The PDK used here is ASAP7 with modified .lib files: the timing, capacitance and power values were changed, while the .lef, .gds and wire RC files are unchanged. All results below are for the modified .lib, and differ from what the original PDK gives.

==> src/rtl/led_pkg.sv <==
// led_pkg: shared state encoding, default geometry and counter-width helper for the LED chain controller
package led_pkg;
    typedef enum logic [1:0] {ACCEPT, SHIFT, LATCH} state_t;
    localparam int DEF_WIDTH = 8;
    localparam int DEF_WORDS = 2;
    function automatic int cnt_w(input int n);
        return (n > 1) ? $clog2(n) : 1;
    endfunction
endpackage

==> src/rtl/led_serializer.sv <==
// led_serializer: hold register and bit counter presenting one word MSB-first on sh_data
module led_serializer
    import led_pkg::*;
#(
    parameter int WIDTH = DEF_WIDTH
) (
    input  logic             clk,
    input  logic             reset,
    input  logic             load,
    input  logic             shift,
    input  logic [WIDTH-1:0] in_data,
    output logic             sh_data,
    output logic             last
);
    localparam int BW = cnt_w(WIDTH);
    logic [WIDTH-1:0] hold;
    logic [BW-1:0]    bit_cnt;
    assign last = bit_cnt == '0;
    // load presents the MSB immediately; each shift cycle steps to the next lower bit
    always_ff @(posedge clk) begin
        if (!reset) begin
            hold    <= '0;
            bit_cnt <= '0;
            sh_data <= 1'b0;
        end else if (load) begin
            hold    <= in_data;
            bit_cnt <= BW'(WIDTH - 1);
            sh_data <= in_data[WIDTH-1];
        end else if (shift && !last) begin
            bit_cnt <= bit_cnt - 1'b1;
            sh_data <= hold[bit_cnt-1'b1];
        end
    end
endmodule

==> src/rtl/led_shift_ctrl.sv <==
// led_shift_ctrl: frame sequencer for the LED shift-register chain; LED_SHIFT_BLANK_EN adds blank_n
module led_shift_ctrl
    import led_pkg::*;
#(
    parameter int WIDTH = DEF_WIDTH,
    parameter int WORDS = DEF_WORDS
) (
    input  logic             clk,
    input  logic             reset,
    input  logic             clear,
    input  logic [WIDTH-1:0] in_data,
    input  logic             in_valid,
    output logic             in_ready,
    output logic             sh_data,
    output logic             sh_en_n,
    output logic             latch,
    output logic             busy,
`ifdef LED_SHIFT_BLANK_EN
    output logic             frame_done,
    output logic             blank_n
`else
    output logic             frame_done
`endif
);
    localparam int WC = cnt_w(WORDS);
    state_t        state, nx;
    logic [WC-1:0] word_cnt;
    logic          load, shift, last, word_last;
    assign in_ready  = state == ACCEPT;
    assign busy      = (state != ACCEPT) || (word_cnt != '0);
    assign load      = in_valid && in_ready && !clear;
    assign shift     = (state == SHIFT) && !clear;
    assign word_last = word_cnt == WC'(WORDS - 1);
    led_serializer #(.WIDTH(WIDTH)) u_ser (
        .clk     (clk),
        .reset   (reset),
        .load    (load),
        .shift   (shift),
        .in_data (in_data),
        .sh_data (sh_data),
        .last    (last)
    );
    // next state: clear aborts to ACCEPT, last bit of the final word goes to LATCH
    always_comb begin
        nx = state;
        nx = clear ? ACCEPT :
             load ? SHIFT :
             (state == SHIFT && last) ? (word_last ? LATCH : ACCEPT) :
             (state == LATCH) ? ACCEPT : state;
    end
    // state register with outputs registered from the next state
    always_ff @(posedge clk) begin
        if (!reset) begin
            state      <= ACCEPT;
            sh_en_n    <= 1'b1;
            latch      <= 1'b0;
            frame_done <= 1'b0;
        end else begin
            state      <= nx;
            sh_en_n    <= nx != SHIFT;
            latch      <= nx == LATCH;
            frame_done <= nx == LATCH;
        end
    end
    // word position within the frame; cleared on abort and after the latch strobe
    always_ff @(posedge clk) begin
        if (!reset || clear || state == LATCH) word_cnt <= '0;
        else if (state == SHIFT && last && !word_last) word_cnt <= word_cnt + 1'b1;
    end
`ifdef LED_SHIFT_BLANK_EN
    // blank the LEDs from the first shift of a frame until after its latch or an abort
    always_ff @(posedge clk) begin
        if (!reset || clear || state == LATCH) blank_n <= 1'b1;
        else if (nx == SHIFT) blank_n <= 1'b0;
    end
`endif
endmodule

==> config.mk <==
export PLATFORM = asap7
export DESIGN_NAME = led_shift_ctrl
export DESIGN_NICKNAME = d
export VERILOG_FILES = /design/src/rtl/led_pkg.sv /design/src/rtl/led_serializer.sv /design/src/rtl/led_shift_ctrl.sv
export SDC_FILE = /design/constraint.sdc
export NUM_CORES = 1
export LEC_CHECK = 0
export ABC_AREA = 1
export BUFFER_PORTS_ARGS = -buffer_cell BUFx2_ASAP7_75t_R
export CORE_MARGIN = 1.2
export CORE_UTILIZATION = 50
export CORNER = WC
export DETAILED_ROUTE_END_ITERATION = 12
export GPL_ROUTABILITY_DRIVEN = 1
export PLACE_DENSITY = 0.76
export SLEW_MARGIN = 20
export SYNTH_ARGS = -nofsm -noshare
export SYNTH_HDL_FRONTEND = slang
export SYNTH_SLANG_ARGS = --single-unit
export TNS_END_PERCENT = 10
export WC_NLDM_LIB_FILES = /design/modified/asap7sc7p5t_AO_RVT_SS_nldm_211120.lib /design/modified/asap7sc7p5t_INVBUF_RVT_SS_nldm_220122.lib /design/modified/asap7sc7p5t_OA_RVT_SS_nldm_211120.lib /design/modified/asap7sc7p5t_SIMPLE_RVT_SS_nldm_211120.lib /design/modified/asap7sc7p5t_SEQ_RVT_SS_nldm_220123.lib
==> constraint.sdc <==
# times in ps, capacitances in fF
create_clock -name clk -period 240 [get_ports clk]
set_clock_uncertainty 10 [all_clocks]
set_input_delay 72 -clock clk [delete_from_list [all_inputs] [get_ports clk]]
set_output_delay 72 -clock clk [all_outputs]
set_load 0.5 [all_outputs]
==> asap7_excerpts/config.mk <==
# Excerpt of asap7/config.mk
# The design's config.mk overrides what is set with ?=.
export DONT_USE_CELLS          = *x1p*_ASAP7* *xp*_ASAP7*
export DONT_USE_CELLS          += SDF* ICG*
export MIN_ROUTING_LAYER       ?= M2
export MIN_CLK_ROUTING_LAYER   ?= M4
export MAX_ROUTING_LAYER       ?= M7
==> asap7_excerpts/tech.lef <==
# Excerpt of asap7/lef/asap7_tech_1x_201209.lef
LAYER M1
  TYPE ROUTING ;
  DIRECTION VERTICAL ;
  PITCH 0.036 ;
  WIDTH 0.018 ;
END M1
LAYER M2
  TYPE ROUTING ;
  DIRECTION HORIZONTAL ;
  WIDTH 0.018 ;
  PITCH 0.045 0.036 ;
END M2
LAYER M3
  TYPE ROUTING ;
  DIRECTION VERTICAL ;
  PITCH 0.036 ;
  WIDTH 0.018 ;
END M3
LAYER M4
  TYPE ROUTING ;
  DIRECTION HORIZONTAL ;
  PITCH 0.048 ;
  WIDTH 0.024 ;
END M4
LAYER M5
  TYPE ROUTING ;
  DIRECTION VERTICAL ;
  PITCH 0.048 ;
  WIDTH 0.024 ;
END M5
LAYER M6
  TYPE ROUTING ;
  DIRECTION HORIZONTAL ;
  PITCH 0.064 ;
  WIDTH 0.032 ;
END M6
LAYER M7
  TYPE ROUTING ;
  DIRECTION VERTICAL ;
  PITCH 0.064 ;
  WIDTH 0.032 ;
  TYPE ROUTING ;
  DIRECTION VERTICAL ;
END M7
# Excerpt of asap7/lef/asap7sc7p5t_28_R_1x_220121a.lef
SITE asap7sc7p5t
  CLASS CORE ;
  SIZE 0.054 BY 0.270 ;
END asap7sc7p5t
==> asap7_excerpts/setRC.tcl <==
# Excerpt of asap7/setRC.tcl
# kohm/um and fF/um, for estimates until the routed wires are extracted.
set_layer_rc -layer M2 -resistance 4.62311E-02 -capacitance 1.84542E-01
set_layer_rc -layer M3 -resistance 3.63251E-02 -capacitance 1.53955E-01
set_layer_rc -layer M4 -resistance 2.03083E-02 -capacitance 1.89434E-01
set_layer_rc -layer M5 -resistance 1.93005E-02 -capacitance 1.71593E-01
set_layer_rc -layer M6 -resistance 1.18619E-02 -capacitance 1.76146E-01
set_layer_rc -layer M7 -resistance 1.25311E-02 -capacitance 1.47030E-01
set_wire_rc -signal -resistance 3.23151E-02 -capacitance 1.73323E-01
set_wire_rc -clock -resistance 5.13971E-02 -capacitance 1.44549E-01
==> asap7_excerpts/modified/cells.lib <==
/* modified .lib (not the original values) */
/* Excerpt of the modified library that the flow read. Cells: for some kinds of gate, the type with
   the most total area after synthesis (run 1). Some cells of the worst setup path after synthesis
   (run 1) are included. Delay tables are given for some arcs of that path, cut to the rows and
   columns near its slews and loads. Further tables are examples, with their first few index points
   only. Units and nominal conditions, the same in each file, are given once. Other cells,
   attributes and tables are omitted. */
/* /design/modified/asap7sc7p5t_AO_RVT_SS_nldm_211120.lib (modified) */
library (asap7sc7p5t_AO_RVT_SS_nldm_211120) {
  delay_model : table_lookup;
  capacitive_load_unit (1,ff);
  leakage_power_unit : "1pW";
  time_unit : "1ps";
  voltage_unit : "1V";
  nom_voltage : 0.63;
  lu_table_template (delay_template_7x7_x1) {
    variable_1 : input_net_transition;
    variable_2 : total_output_net_capacitance;
  }
  power_lut_template (power_template_7x7_x1) {
    variable_1 : input_transition_time;
    variable_2 : total_output_net_capacitance;
  }
  cell (AOI21x1_ASAP7_75t_R) {
    area : 0.11664;
    leakage_power () {
      value : 1049.09;
    }
    pin (Y) {
      direction : output;
      function : "(!A1 * !B) + (!A2 * !B)";
      timing () {
        related_pin : "A2";
        timing_sense : negative_unate;
        timing_type : combinational;
        cell_rise (delay_template_7x7_x1) {
          index_1 ("5, 10, 20");
          index_2 ("0.72, 1.44");
          values ( \
            "9.34794, 12.2507", \
            "10.2401, 13.1527", \
            "11.8579, 14.7697" \
          );
        }
      }
      internal_power () {
        related_pin : "B";
        when : "(!A1 * !A2)";
        rise_power (power_template_7x7_x1) {
          index_1 ("5, 10, 20");
          index_2 ("0.36, 0.72, 1.44");
          values ( \
            "0.192626, 0.194985, 0.197279", \
            "0.189306, 0.190557, 0.193804", \
            "0.185475, 0.186707, 0.188141" \
          );
        }
      }
    }
    pin (A1) {
      direction : input;
      capacitance : 1.17357;
      rise_capacitance : 1.16372;
      fall_capacitance : 1.17357;
    }
    pin (A2) {
      direction : input;
      capacitance : 1.0093;
      rise_capacitance : 1.0093;
      fall_capacitance : 1.00674;
    }
    pin (B) {
      direction : input;
      capacitance : 1.21564;
      rise_capacitance : 1.21564;
      fall_capacitance : 1.21323;
    }
  }
}
/* /design/modified/asap7sc7p5t_INVBUF_RVT_SS_nldm_220122.lib (modified) */
library (asap7sc7p5t_INVBUF_RVT_SS_nldm_211120) {
  lu_table_template (delay_template_7x7_x1) {
    variable_1 : input_net_transition;
    variable_2 : total_output_net_capacitance;
  }
  cell (BUFx12f_ASAP7_75t_R) {
    area : 0.26244;
    leakage_power () {
      value : 8599.7;
    }
    pin (Y) {
      direction : output;
      function : "A";
      timing () {
        related_pin : "A";
        timing_sense : positive_unate;
        timing_type : combinational;
        cell_fall (delay_template_7x7_x1) {
          index_1 ("40, 80");
          index_2 ("5.76, 11.52");
          values ( \
            "26.2108, 28.8101", \
            "33.4832, 36.222" \
          );
        }
      }
    }
    pin (A) {
      direction : input;
      capacitance : 2.71974;
      rise_capacitance : 2.71974;
      fall_capacitance : 2.71853;
    }
  }
  cell (INVx1_ASAP7_75t_R) {
    area : 0.04374;
    leakage_power () {
      value : 318.221;
    }
    pin (Y) {
      direction : output;
      function : "!A";
      timing () {
        related_pin : "A";
        timing_sense : negative_unate;
        timing_type : combinational;
        cell_rise (delay_template_7x7_x1) {
          index_1 ("5, 10, 20");
          index_2 ("0.72, 1.44");
          values ( \
            "5.46482, 8.04282", \
            "6.43803, 9.03381", \
            "8.3655, 11.0158" \
          );
        }
      }
    }
    pin (A) {
      direction : input;
      capacitance : 0.61928;
      rise_capacitance : 0.61928;
      fall_capacitance : 0.61858;
    }
  }
}
/* /design/modified/asap7sc7p5t_OA_RVT_SS_nldm_211120.lib (modified) */
library (asap7sc7p5t_OA_RVT_SS_nldm_211120) {
  lu_table_template (delay_template_7x7_x1) {
    variable_1 : input_net_transition;
    variable_2 : total_output_net_capacitance;
  }
  cell (OAI21x1_ASAP7_75t_R) {
    area : 0.11664;
    leakage_power () {
      value : 897.329;
    }
    pin (Y) {
      direction : output;
      function : "(!A1 * !A2) + (!B)";
      timing () {
        related_pin : "A2";
        timing_sense : negative_unate;
        timing_type : combinational;
        cell_fall (delay_template_7x7_x1) {
          index_1 ("10, 20, 40, 80");
          index_2 ("0.72, 1.44, 2.88");
          values ( \
            "10.7514, 13.5352, 19.0266", \
            "12.9808, 15.8775, 21.3429", \
            "16.4304, 19.7743, 25.915", \
            "21.4319, 25.787, 33.1953" \
          );
        }
      }
    }
    pin (A1) {
      direction : input;
      capacitance : 1.02824;
      rise_capacitance : 1.02824;
      fall_capacitance : 1.01848;
    }
    pin (A2) {
      direction : input;
      capacitance : 0.874367;
      rise_capacitance : 0.874367;
      fall_capacitance : 0.872499;
    }
    pin (B) {
      direction : input;
      capacitance : 1.16756;
      rise_capacitance : 1.16664;
      fall_capacitance : 1.16756;
    }
  }
}
/* /design/modified/asap7sc7p5t_SIMPLE_RVT_SS_nldm_211120.lib (modified) */
library (asap7sc7p5t_SIMPLE_RVT_SS_nldm_211120) {
  lu_table_template (delay_template_7x7_x1) {
    variable_1 : input_net_transition;
    variable_2 : total_output_net_capacitance;
  }
  power_lut_template (power_template_7x7_x1) {
    variable_1 : input_transition_time;
    variable_2 : total_output_net_capacitance;
  }
  cell (AND3x1_ASAP7_75t_R) {
    area : 0.08748;
    leakage_power () {
      value : 1191.16;
    }
    pin (Y) {
      direction : output;
      function : "(A * B * C)";
      timing () {
        related_pin : "A";
        timing_sense : positive_unate;
        timing_type : combinational;
        cell_rise (delay_template_7x7_x1) {
          index_1 ("5, 10, 20");
          index_2 ("0.72, 1.44");
          values ( \
            "28.1558, 33.2778", \
            "29.2186, 34.3104", \
            "31.6548, 36.7615" \
          );
        }
      }
    }
    pin (A) {
      direction : input;
      capacitance : 0.652915;
      rise_capacitance : 0.650985;
      fall_capacitance : 0.652915;
    }
    pin (B) {
      direction : input;
      capacitance : 0.608248;
      rise_capacitance : 0.608248;
      fall_capacitance : 0.597361;
    }
    pin (C) {
      direction : input;
      capacitance : 0.607308;
      rise_capacitance : 0.607308;
      fall_capacitance : 0.594317;
    }
  }
  cell (NAND2x1_ASAP7_75t_R) {
    area : 0.08748;
    leakage_power () {
      value : 530.348;
    }
    pin (Y) {
      direction : output;
      function : "(!A) + (!B)";
      internal_power () {
        related_pin : "B";
        rise_power (power_template_7x7_x1) {
          index_1 ("5, 10, 20");
          index_2 ("0.72, 1.44");
          values ( \
            "0.161027, 0.166064", \
            "0.154414, 0.160721", \
            "0.149278, 0.15268" \
          );
        }
      }
    }
    pin (A) {
      direction : input;
      capacitance : 0.860156;
      rise_capacitance : 0.860156;
      fall_capacitance : 0.829951;
    }
    pin (B) {
      direction : input;
      capacitance : 0.859733;
      rise_capacitance : 0.859647;
      fall_capacitance : 0.859733;
    }
  }
  cell (NAND2x2_ASAP7_75t_R) {
    area : 0.1458;
    pin (Y) {
      direction : output;
      function : "(!A) + (!B)";
      timing () {
        related_pin : "A";
        timing_sense : negative_unate;
        timing_type : combinational;
        cell_rise (delay_template_7x7_x1) {
          index_1 ("5, 10, 20");
          index_2 ("1.44, 2.88, 5.76, 11.52");
          values ( \
            "10.4852, 13.8186, 20.3894, 33.3972", \
            "11.6027, 14.9875, 21.5837, 34.5654", \
            "14.11, 17.4604, 24.036, 37.133" \
          );
        }
      }
    }
    pin (A) {
      direction : input;
      capacitance : 1.66583;
      rise_capacitance : 1.66583;
      fall_capacitance : 1.60921;
    }
    pin (B) {
      direction : input;
      capacitance : 1.77718;
      rise_capacitance : 1.77718;
      fall_capacitance : 1.77504;
    }
  }
  cell (NOR2x1_ASAP7_75t_R) {
    area : 0.08748;
    leakage_power () {
      value : 689.79;
    }
    pin (Y) {
      direction : output;
      function : "(!A * !B)";
    }
    pin (A) {
      direction : input;
      capacitance : 1.15645;
      rise_capacitance : 1.1231;
      fall_capacitance : 1.15645;
    }
    pin (B) {
      direction : input;
      capacitance : 1.17545;
      rise_capacitance : 1.17545;
      fall_capacitance : 1.17334;
    }
  }
  cell (NOR2x2_ASAP7_75t_R) {
    area : 0.1458;
    pin (Y) {
      direction : output;
      function : "(!A * !B)";
      timing () {
        related_pin : "B";
        timing_sense : negative_unate;
        timing_type : combinational;
        cell_fall (delay_template_7x7_x1) {
          index_1 ("10, 20, 40, 80");
          index_2 ("1.44, 2.88, 5.76");
          values ( \
            "6.48632, 8.49992, 12.3885", \
            "8.42989, 10.4891, 14.3403", \
            "11.2126, 14.0349, 18.4136", \
            "15.1557, 19.0959, 25.1441" \
          );
        }
      }
    }
    pin (A) {
      direction : input;
      capacitance : 2.22646;
      rise_capacitance : 2.163;
      fall_capacitance : 2.22646;
    }
    pin (B) {
      direction : input;
      capacitance : 2.37048;
      rise_capacitance : 2.37048;
      fall_capacitance : 2.36738;
    }
  }
  cell (OR3x1_ASAP7_75t_R) {
    area : 0.08748;
    leakage_power () {
      value : 588.853;
    }
    pin (Y) {
      direction : output;
      function : "(A) + (B) + (C)";
      timing () {
        related_pin : "A";
        timing_sense : positive_unate;
        timing_type : combinational;
        cell_rise (delay_template_7x7_x1) {
          index_1 ("5, 10");
          index_2 ("0.72, 1.44, 2.88");
          values ( \
            "13.0905, 16.4068, 22.7616", \
            "14.2773, 17.6099, 23.9945" \
          );
        }
      }
    }
    pin (A) {
      direction : input;
      capacitance : 0.653523;
      rise_capacitance : 0.653523;
      fall_capacitance : 0.652642;
    }
    pin (B) {
      direction : input;
      capacitance : 0.607975;
      rise_capacitance : 0.600128;
      fall_capacitance : 0.607975;
    }
    pin (C) {
      direction : input;
      capacitance : 0.608595;
      rise_capacitance : 0.597963;
      fall_capacitance : 0.608595;
    }
  }
}
/* /design/modified/asap7sc7p5t_SEQ_RVT_SS_nldm_220123.lib (modified) */
library (asap7sc7p5t_SEQ_RVT_SS_nldm_220123) {
  lu_table_template (delay_template_7x7) {
    variable_1 : input_net_transition;
    variable_2 : total_output_net_capacitance;
  }
  power_lut_template (passive_power_template_7x1) {
    variable_1 : input_transition_time;
  }
  cell (DFFHQNx1_ASAP7_75t_R) {
    area : 0.2916;
    leakage_power () {
      value : 2298.22;
    }
    pin (QN) {
      direction : output;
      function : "IQN";
      timing () {
        related_pin : "CLK";
        timing_sense : non_unate;
        timing_type : rising_edge;
        cell_fall (delay_template_7x7) {
          index_1 ("5, 10");
          index_2 ("1.44, 2.88");
          values ( \
            "65.6638, 76.78", \
            "67.2011, 78.3284" \
          );
        }
      }
    }
    pin (CLK) {
      direction : input;
      capacitance : 0.415373;
      rise_capacitance : 0.415307;
      fall_capacitance : 0.415373;
      internal_power () {
        when : "(!D * !QN)";
        fall_power (passive_power_template_7x1) {
          index_1 ("5, 10");
          values ( \
            "0.496432, 0.494119" \
          );
        }
      }
    }
    pin (D) {
      direction : input;
      capacitance : 0.487995;
      rise_capacitance : 0.487995;
      fall_capacitance : 0.482351;
    }
    ff (IQN,IQNN) {
      clocked_on : "CLK";
      next_state : "!D";
    }
  }
}
(results with the modified .lib)
Yosys cells after proc, flatten, opt, wreduce, memory -nomap -nowiden
Cells that the tools add are included.

Register bits: 17. Input port bits: 12. Output and inout port bits: 6. Word-level logic and storage cells: 42.

Add/subtract/negate cells: 2. Magnitude comparators: 1. Equality and inequality tests: 4. Mux-type cells: 11. Reductions and logical operators: 17.

Operators by type and width (count): $mux 2 (5); $logic_and 1x1->1 (6); $mux 3 (2); $eq 2x2->1 const B (2); $logic_not 1->1 (4); $lt 3x4->1 const B (1); $reduce_bool 2->1 (2); $bmux 1 s3 (1); $logic_not 3->1 (1); $logic_or 1x1->1 (3); $mux 1 (3); $sub 3x1->3 const B (1); $eq 2x1->1 const B (1); $logic_not 2->1 (1); $ne 2x1->1 const B (1); $add 1x1->1 const B (1).

Longest topological paths before layout
Gate-level depths: netlist (run 1).

Depth in word-level cells: 6. Depth in mapped cells: 9. Gate-level depth less buffers: 9.

Hierarchy
From an unflattened synthesis (run 1), not the netlist that was laid out.

Cells, all modules: 122. Area total of the unflattened synthesis: 14.915 um2.

By module, submodules not included: led_serializer (times used 1, cells an instance 86, area an instance 10.891 um2, sequential area each 3.499 um2); led_shift_ctrl (times used 1, cells an instance 36, area an instance 4.024 um2, sequential area each 1.458 um2).

Worst setup path after synthesis (run 1)
No wires, ideal clock.

Path type: register to register. Start: register u_ser.bit_cnt[1]. End: register u_ser.sh_data. Library setup time: 22.8 ps. Arrival: 219.9 ps. Required time: 207.2 ps. Slack: -12.7 ps. Cell stages (with the launch flop): 9. Path buffers: 1. Clock period less this slack: 252.7 ps. Path through: DFFHQNx1 -> BUFx12f -> NAND2x2 -> NOR2x2 -> AOI21x1 -> NOR2x1 -> NOR2x2 -> OAI21x1 -> NOR2x2.

Word-level cells in the longest chain between the ends: 5. Elaborated cells on any way between the ends: 9. Those cells by class: 1 x add/sub; 4 x mux; 4 x reduce/logical.

RTL lines: from (decl) (line led_serializer.sv:17) `logic [BW-1:0] bit_cnt;`; from (signal assigned) (line led_serializer.sv:27) `bit_cnt <= BW'(WIDTH - 1);`; from (signal assigned) (line led_serializer.sv:30) `bit_cnt <= bit_cnt - 1'b1;`; $sub 3x1->3 (line led_serializer.sv:31) `sh_data <= hold[bit_cnt-1'b1];`; $bmux 1 s3 (line led_serializer.sv:31); $mux 1 (not written as such) (line led_serializer.sv:31); $mux 1 (line led_serializer.sv:29) `end else if (shift && !last) begin`; $mux 1 (line led_serializer.sv:25) `end else if (load) begin`; to (signal assigned) (line led_serializer.sv:28) `sh_data <= in_data[WIDTH-1];`; to (signal assigned) (line led_serializer.sv:31); to (decl) (line led_serializer.sv:12) `output logic sh_data,`.

Several ways; a longest one is shown, not always the timed one. The select of a mux whose other input is x is not followed. A chain may end at the register's enable or synchronous reset.

Worst setup path after layout (run 1)
Start: register state[0]. End: output port busy.

Word-level cells in the longest chain between the ends: 2.

RTL lines: from (decl) (line led_shift_ctrl.sv:26) `state_t state, nx;`; from (signal assigned) (line led_shift_ctrl.sv:59) `state <= nx;`; $reduce_bool 2->1 (line led_shift_ctrl.sv:30) `assign busy = (state != ACCEPT) || (word_cnt != '0);`; $logic_or 1x1->1 (line led_shift_ctrl.sv:30); to (decl) (line led_shift_ctrl.sv:17) `output logic busy,`.

Every way passes these cells.

Cells and area after synthesis (run 1), for the excerpt's cell types
Cells by type: DFFHQNx1 (count 17, area 4.957 um2); AOI21x1 (count 13, area 1.516 um2); NAND2x1 (count 15, area 1.312 um2); NOR2x1 (count 14, area 1.225 um2); INVx1 (count 20, area 0.875 um2); OAI21x1 (count 6, area 0.700 um2); NOR2x2 (count 4, area 0.583 um2); BUFx12f (count 2, area 0.525 um2); AND3x1 (count 2, area 0.175 um2); NAND2x2 (count 1, area 0.146 um2); OR3x1 (count 1, area 0.087 um2); other types (9) (count 19, area 2.274 um2); total (count 114, area 14.376 um2).

Slew, load and delay along the worst setup path after synthesis (run 1)
No wires, ideal clock.

Path type: register to register. Clock arrival at the launching flip-flop: 0.0 ps.

Arc by arc: DFFHQNx1 (timing arc CLK->QN, edges rise->fall, input transition 0.0 ps, fanout 1, output load 2.72 fF, cell delay 74.0 ps); BUFx12f (timing arc A->Y, edges fall->fall, input transition 45.3 ps, fanout 8, output load 10.14 fF, cell delay 29.2 ps); NAND2x2 (timing arc A->Y, edges fall->rise, input transition 12.9 ps, fanout 4, output load 5.34 fF, cell delay 21.3 ps); NOR2x2 (timing arc B->Y, edges rise->fall, input transition 33.9 ps, fanout 4, output load 3.99 fF, cell delay 14.6 ps); AOI21x1 (timing arc A2->Y, edges fall->rise, input transition 16.4 ps, fanout 1, output load 1.18 fF, cell delay 13.1 ps); NOR2x1 (timing arc B->Y, edges rise->fall, input transition 21.5 ps, fanout 3, output load 4.00 fF, cell delay 17.5 ps); NOR2x2 (timing arc A->Y, edges fall->rise, input transition 27.1 ps, fanout 6, output load 6.64 fF, cell delay 19.9 ps); OAI21x1 (timing arc A2->Y, edges rise->fall, input transition 30.4 ps, fanout 1, output load 2.23 fF, cell delay 21.1 ps); NOR2x2 (timing arc A->Y, edges fall->rise, input transition 32.2 ps, fanout 1, output load 0.49 fF, cell delay 9.2 ps).

Arrival: 219.9 ps. Required time: 207.2 ps. Slack: -12.7 ps.

(results with the modified .lib)
==> results of run 1 <==
==> power groups by stage <==
stage          combinational [mW]  sequential, mW  clock [mW]
2_1_floorplan              0.0328          0.0838           0
3_3_place_gp               0.0409          0.0841           0
3_5_place_dp               0.0414          0.0842           0
4_1_cts                    0.0421          0.0816      0.0303
5_1_grt                    0.0445          0.0818      0.0318
6_report                   0.0420          0.0815      0.0300
==> metal layers <==
metal	up-vias	global-route usage
M7	-	0
M3	25	0.100
M6	0	0
M1	419	-
M5	0	0.0221
M4	10	0.0236
M2	488	0.0906
==> through the flow <==
| step | TNS [ps] | cell area, µm² | total power [mW] |
|---|---|---|---|
| floorplan | -66.9 | 14.3 | 0.117 |
| global route | -75.0 | 17.8 | 0.158 |
| finish | -49.5 | 17.8 | 0.154 |
| CTS | -48.3 | 17.8 | 0.154 |
| detailed placement | -14.2 | 17.4 | 0.126 |
| global placement | -5.65 | 17.4 | 0.125 |
==> synth_stat cells, types with 2 or more instances <==
| cell type | count | area [µm²] |
|---|---|---|
| DFFHQNx1 | 17 | 4.96 |
| INVx1 | 20 | 0.875 |
| OAI21x1 | 6 | 0.700 |
| NOR2x1 | 14 | 1.22 |
| BUFx2 | 2 | 0.146 |
| NAND2x1 | 15 | 1.31 |
| AOI21x1 | 13 | 1.52 |
| NOR2x2 | 4 | 0.583 |
| AND3x1 | 2 | 0.175 |
| OA21x2 | 6 | 0.612 |
| NOR3x1 | 5 | 0.802 |
| BUFx12f | 2 | 0.525 |
==> cell families (layout without fill, tap and decap cells) <==
kind of cell / Yosys count / in the layout / synth area share
and+or+nand+nor: 44 / 44 / 0.318
DFF: 17 / 17 / 0.345
buffers and inverters: 26 / 59 / 0.122
AOI/OAI and AO/OA: 27 / 27 / 0.215
==> sequential cells by signal, summed over array words and instances, names as in the netlist <==
| register | count |
|---|---|
| u_ser.hold | 8 |
| u_ser.sh_data | 1 |
| state | 2 |
| word_cnt | 1 |
| u_ser.bit_cnt | 3 |
| frame_done | 1 |
| sh_en_n | 1 |
==> area by class of cell <==
type	count	area, µm²
Fill cell	157	9.32
Multi-Input combinational cell	71	7.73
Sequential cell	17	4.96
Timing Repair Buffer	34	2.78
Tap cell	38	1.11
Inverter	21	0.991
Clock buffer	3	0.219
Clock inverter	1	0.0437
==> cells in the final DEF (no fill, tap or decap) <==
cell type / n
OR3x1: 1
NOR2x2: 5
BUFx6f: 3
AND3x1: 2
OA21x2: 6
OAI21x1: 6
DFFHQNx1: 17
INVx2: 2
INVx1: 19
AND2x2: 1
BUFx2: 28
NOR3x1: 5
NAND2x2: 1
NAND2x1: 15
AOI22x1: 1
BUFx3: 6
OA211x2: 1
NOR2x1: 13
NAND3x1: 1
INVx4: 1
AOI21x1: 13
==> worst paths after layout <==
path,from,to,cells past startpoint
worst max-delay path,state[0],busy,4
worst min register to register,u_ser.hold[3],u_ser.hold[3],1
worst min-delay path,reset,sh_en_n,2
worst max register to register,state[0],u_ser.sh_data,9
==> worst max-delay path: stages, from the launching register on <==
cell and delay, ps:
DFFHQNx1 75, NAND2x1 23, INVx1 11, NAND2x1 11, BUFx3 18
==> timing repair <==
action                                  4_1_cts  5_1_grt
pin swaps                                     1        0
setup buffers                                 1        0
resized for setup                             3        2
endpoints found under the setup margin        3       11
==> impl_metrics.tcl, run 1 <==
set metrics [dict create \
    status "complete, but fails checks" \
    violations "negative setup slack" \
    htree_levels 1 \
    vdd_drop_max_mv 4.48 \
    preCtsSetupSlack_ps -5.42 \
    worstMarginPinSlew_ps 58.2 \
    via_per_inst 5.09 \
    yosysWarnings 1 \
    route.detailed.wl_per_inst_um 1.13 \
    p_seq_frac 0.531 \
    timing.fmax_mhz 3740 \
    grt_max_degree 10 \
    top_layer "M5" \
    clock_latency_ps 47 \
    synth_cells 114 \
    hold_class "in -> reg" \
    dieWidth_um 7.76 \
    gr-usage-all-layers 0.0485 \
    core-area_um2 27.1 \
    wl_m4_um 17 \
    placementRows 19 \
    synth_nets 126 \
    cts_hold_buf 0 \
    synthFlopType "DFFHQNx1" \
    synthesis.area_um2 14.4 \
    finalWirelength_um 209 \
    crit_fanout 2 \
    p_sw_mw 0.0482 \
    post-route-period-util 1.12 \
    timing.hold.ws_ps 31.2 \
    firstDrtPassIters 2 \
    n_antenna_cell 0 \
    fin_cells 185 \
    hpwl_um 184 \
    clockPowerShare 0.196 \
    cts.clk_slew.worst_paths_ps 33 \
    reg2reg_slack_ps -2 \
    relSlewSlack 0.818 \
    p_int_mw 0.105 \
    drive_gt1_frac 0.367 \
    cp_data_arrival_time_ps 186 \
    end_kind "output pin" \
    ys_types 20 \
    start_util 0.530 \
    ys_seq_area_frac 0.345 \
    setup_slack_ps -27.7 \
    rsz0062_at_grt "yes" \
    pwr_density_cell_nw_per_um2 8610 \
    clockBufferDepth 2 \
    drc 0 \
    grt_pass1_vias 978 \
    drtAntennaViolNets 0 \
    cts.sinks 17 \
    numPortBuffers 17 \
    grt_pass1_wl_um 371 \
    design.die.area_um2 60.2 \
    p_leak_nw 131 \
    final_nets 160 \
    synthArstFlopShare 0 \
    vias 942 \
    area_growth_pct 24.0 \
    cts_buffers 3 \
    wl_m2_um 79 \
    required_ps 158 \
    drv_slew 0 \
    final_util 0.657 \
    dp.cells 180 \
    ys_ff_latch 17 \
    critical_path_class "reg -> out" \
    p_sw_frac 0.314 \
    root_buffer "BUFx2" \
    drt_first_iter_violations 18 \
    syn_avg_cell_area_um2 0.126 \
    start_kind "register" \
    dr_wl_m3_um 100 \
    pwr-share-comb 0.274 \
    die_h_um 7.76 \
    fin_crit_ps 268 \
    gp_congestion 0.490 \
    cap_violations 0 \
    tritoncts "built" \
    finalSetupViolations 3 \
    io_pins 18 \
    grt_overflow_total 0 \
    final_hold_viol_count 0 \
]
(Power assumes the default switching activity.)
==> inputs of run 2 (changes only) <==
- CORE_UTILIZATION: 50 -> 40
- PLACE_DENSITY: 0.76 -> unset
(results with the modified .lib)
==> run 2 against run 1 <==
The flow still finishes with violations (negative setup slack). Non-clock buffer count down 1. Total power fell by 0.25%. First-iteration DRC count fell by 94%. Critical path type unchanged. Largest cell class unchanged.
==> impl_metrics.tcl, run 2 (synthesis results as in run 1) <==
set metrics [dict create \
    final_hold_viol_count 0 \
    use_m3 0.0946 \
    timing.fmax_mhz 3620 \
    crit_family "flip-flops" \
    gr-usage-all-layers 0.0453 \
    placementRows 21 \
    gp_congestion 0.478 \
    cp_data_arrival_time_ps 194 \
    total_power_mw 0.153 \
    drive_gt1_frac 0.356 \
    status "complete, but fails checks" \
    tritoncts "built" \
    die_h_um 8.39 \
    via_per_inst 4.94 \
    hold_class "in -> reg" \
    hpwl_um 191 \
    layout_commonest_cell "BUFx2" \
    grt_pass1_wl_um 397 \
    end_kind "output pin" \
    drc 0 \
    clock_latency_ps 48 \
    area_growth_pct 23.2 \
    path_buf_inv 2 \
    p_leak_nw 127 \
    critical_path.cell_chain "NAND2x1, INVx1, NAND2x1, BUFx3" \
    violations "negative setup slack" \
    pwr_density_cell_nw_per_um2 8650 \
    post-route-period-util 1.15 \
    gr-usage-m2 0.0857 \
    cts.clk_slew.worst_paths_ps 34 \
    cp_slowest_cell "DFFHQNx1" \
    largest-register "u_ser.hold" \
    most-common-layout-cells "30 x BUFx2, 19 x INVx1, 17 x DFFHQNx1, 15 x NAND2x1, 14 x NOR2x1" \
    crit_top_cell "NAND2x1" \
    clockBufferDepth 2 \
    grt_max_degree 11 \
    root_buffer "BUFx2" \
    core-area_um2 33.7 \
    cap_violations 0 \
    fin_area_um2 17.7 \
    vias 928 \
    critical_path_class "reg -> out" \
    cts_hold_buf 0 \
    vdd_drop_max_mv 2.28 \
    n_antenna_cell 0 \
    grt_pass1_vias 939 \
    drv_slew 0 \
    numPortBuffers 17 \
    max_stage_delay_ps 76 \
    required_ps 158 \
    io_pins 18 \
    relSlewSlack 0.814 \
    m4_usage 0.0167 \
    setup_slack_ps -36.4 \
    busiest_layer "M3" \
    drt_first_iter_violations 1 \
    firstDrtPassIters 2 \
    start_util 0.427 \
    dpl_cell_area_um2 17.2 \
    rsz0062_at_grt "yes" \
    largest_reg_flops 8 \
    htree_levels 1 \
    finalSetupViolations 3 \
    fin_crit_ps 276 \
    worstMarginPinSlew_ps 59.6 \
    dieWidth_um 8.39 \
    route.detailed.wl_per_inst_um 1.20 \
    crit_fanout 2 \
    top_regs "u_ser.hold: 8 flops, u_ser.bit_cnt: 3 flops, state: 2 flops" \
    design.die.area_um2 70.5 \
    cts.sinks 17 \
    grt_overflow_total 0 \
    drtAntennaViolNets 0 \
    start_kind "register" \
    cts_buffers 3 \
    finalWirelength_um 226 \
    final_nets 159 \
    timing.hold.ws_ps 30.0 \
]
==> run 2: final cells by class <==
cell class,count,area (µm²)
well taps,42,1.22
multi-input cells,71,7.67
fillers,190,16.0
clock buffers,3,0.219
inverters,21,0.977
clock inverters,1,0.0583
flip-flops and latches,17,4.96
repair buffers,33,2.61
==> run 2: worst min-delay path, cell delays in order <==
cell     delay [ps]
BUFx2            17
OAI21x1          14
AOI21x1           6
==> run 2: final timing paths <==
| path | from | end | slack [ps] | cells past startpoint |
|---|---|---|---|---|
| worst max-delay path | state[1] | busy | -36 | 4 |
| worst min-delay path | in_data[1] | u_ser.hold[1] | 30 | 3 |
| worst max register to register | u_ser.bit_cnt[1] | u_ser.sh_data | -6 | 9 |
| worst min register to register | u_ser.hold[3] | u_ser.hold[3] | 55 | 1 |
==> run 2: per-layer routing <==
| layer | part of all wire | wire [µm] |
|---|---|---|
| M7 | 0 | 0 |
| M2 | 0.38 | 87 |
| M5 | 0.058 | 13 |
| M6 | 0 | 0 |
| M3 | 0.49 | 110 |
| M4 | 0.066 | 15 |
==> run 2: report_power, final <==
part           internal, mW  total [mW]  leakage (nW)  switching, mW
registers            0.0782      0.0815          33.8        0.00329
logic                0.0165      0.0406          90.3         0.0241
clock network       0.00994      0.0311          2.47         0.0211
==> run 2: repair_timing <==
item                                   4_1_cts  5_1_grt
gates resized for setup                      2        2
endpoints found under the hold margin        0        0
setup buffers                                1        1
pin swaps                                    1        3
gates cloned                                 0        0
setup endpoints to repair                    3        6
==> run 2: per-stage QoR <==
stage               setup WS [ps]  std cells   util  TNS [ps]
floorplan                   -9.86        114      -     -66.9
global placement            -4.89        182  0.512     -20.4
detailed placement          -5.30        182  0.512     -26.5
CTS                         -38.1        187  0.523     -85.2
global route                -46.1        188  0.526      -129
finish                      -36.4        188  0.526     -70.4
==> inputs of run 3 (changes only) <==
- clock period: 240 -> 320 ps (I/O delays scaled with it)
(results with the modified .lib)
==> run 3 against run 2 <==
The flow now finishes without violations. Routed wire length is 4.9% lower. Via count is 3.1% lower. Die area stayed put. Sequential share of layout area is 1.6 points higher. Combinational power is 33% lower. Sequential cell count stayed put. Critical endpoint unchanged. Hold slack better by 25 ps. Critical path depth stayed put. Utilization is 2.8 points lower. Sequential power is 25% lower.
==> impl_metrics.tcl, run 3 (synthesis results as in run 1) <==
set metrics [dict create \
    post-route-period-util 0.934 \
    cts.sinks 17 \
    root_buffer "BUFx2" \
    num-fill-cells 174 \
    vdd_drop_max_mv 1.73 \
    core-area_um2 33.7 \
    fin_crit_ps 299 \
    relSlewSlack 0.656 \
    drc 0 \
    vias 899 \
    die_h_um 8.39 \
    timing.hold.ws_ps 54.6 \
    io_pins 18 \
    gp_congestion 0.477 \
    pwr_density_cell_nw_per_um2 6660 \
    cts_buffers 3 \
    drv_slew 0 \
    end_kind "output pin" \
    clock_latency_ps 49 \
    grt_pass1_wl_um 367 \
    numPortBuffers 17 \
    required_ps 214 \
    via_per_inst 5.05 \
    top_regs "u_ser.hold: 8 flops, u_ser.bit_cnt: 3 flops, state: 2 flops" \
    cp_data_arrival_time_ps 193 \
    worstMarginPinSlew_ps 110 \
    layout_commonest_cell "BUFx2" \
    route.detailed.wl_per_inst_um 1.21 \
    start_kind "register" \
    crit_fanout 3 \
    dr_wl_m3_um 98 \
    final_nets 149 \
    hpwl_um 175 \
    preCtsSetupSlack_ps 28.2 \
    fin_area_um2 16.8 \
    timing.fmax_mhz 3350 \
    finalSetupViolations 0 \
    largest_reg_flops 8 \
    final_util 0.498 \
    start_util 0.427 \
    rsz0062_at_grt "no" \
    design.die.area_um2 70.5 \
    critical_path_class "reg -> out" \
    tritoncts "built" \
    final_hold_viol_count 0 \
    wl_m4_um 16 \
    grt_max_degree 15 \
    htree_levels 1 \
    setup_slack_ps 21.1 \
    grt_overflow_total 0 \
    clockBufferDepth 2 \
    top_layer "M5" \
    wl_m2_um 88 \
    drive_gt1_frac 0.301 \
    cap_violations 0 \
    dpl_cell_area_um2 16.3 \
    tns_ps 0 \
    gr-usage-all-layers 0.0421 \
    dp.cells 172 \
    drtAntennaViolNets 0 \
    largest-register "u_ser.hold" \
    fin_cells 178 \
    drt_first_iter_violations 10 \
    total_power_mw 0.112 \
    area_growth_pct 16.6 \
    firstDrtPassIters 2 \
    p_leak_nw 112 \
    finalWirelength_um 215 \
    placementRows 21 \
    hold_class "in -> reg" \
    cts.clk_slew.worst_paths_ps 35 \
    grt_pass1_vias 871 \
    status "finished clean" \
    most-common-layout-cells "26 x BUFx2, 20 x INVx1, 17 x DFFHQNx1, 15 x NAND2x1, 14 x NOR2x1" \
    n_antenna_cell 0 \
    dieWidth_um 8.39 \
    postCtsResizedCells 0 \
]
run 3: changes by cell type in the layout (fill, tap and decap cells not counted):
cell / previous run / this run
INVx1: 19 / 20
BUFx2: 30 / 26
BUFx3: 4 / 0
INVx2: 2 / 1
BUFx6f: 2 / 0
run 3: critical path, cell delays in order (launching register included):
cell	delay (ps)
DFFHQNx1	82
NAND2x1	22
INVx1	11
NAND2x1	10
BUFx2	19
run 3: final timing paths:
path / startpoint / endpoint / slack [ps] / cells past startpoint
worst min register to register: u_ser.hold[3] / u_ser.hold[3] / 55 / 1
worst max register to register: state[0] / u_ser.sh_data / 46 / 9
worst max-delay path: state[0] / busy / 21 / 4
worst min-delay path: in_data[6] / u_ser.hold[6] / 55 / 3
run 3: final cells by class:
type | instances | area [µm²] | share of cell area
sequential | 17 | 4.96 | 0.296
clock buffer | 3 | 0.219 | 0.0130
inverter | 21 | 0.962 | 0.0574
tap | 42 | 1.22 | 0.0730
multi-input combinational | 71 | 7.67 | 0.457
timing repair buffer | 23 | 1.68 | 0.100
clock inverter | 1 | 0.0583 | 0.00348
run 3: where the power goes:
part / internal [mW] / total [mW] / switching (mW)
clock: 0.00745 / 0.0231 / 0.0157
combinational: 0.0100 / 0.0274 / 0.0173
sequential: 0.0587 / 0.0611 / 0.00246
run 3: layer usage:
| layer | track usage | vias to the layer above |
|---|---|---|
| M1 | - | 397 |
| M2 | 0.0858 | 461 |
| M3 | 0.0780 | 29 |
| M4 | 0.0203 | 12 |
| M5 | 0.0243 | 0 |
| M6 | 0 | 0 |
| M7 | 0 | - |
run 3: timing repair:
item / in CTS / in global routing
setup buffers: 0 / 2
setup endpoints to repair: 0 / 1
hold buffers: 0 / 0
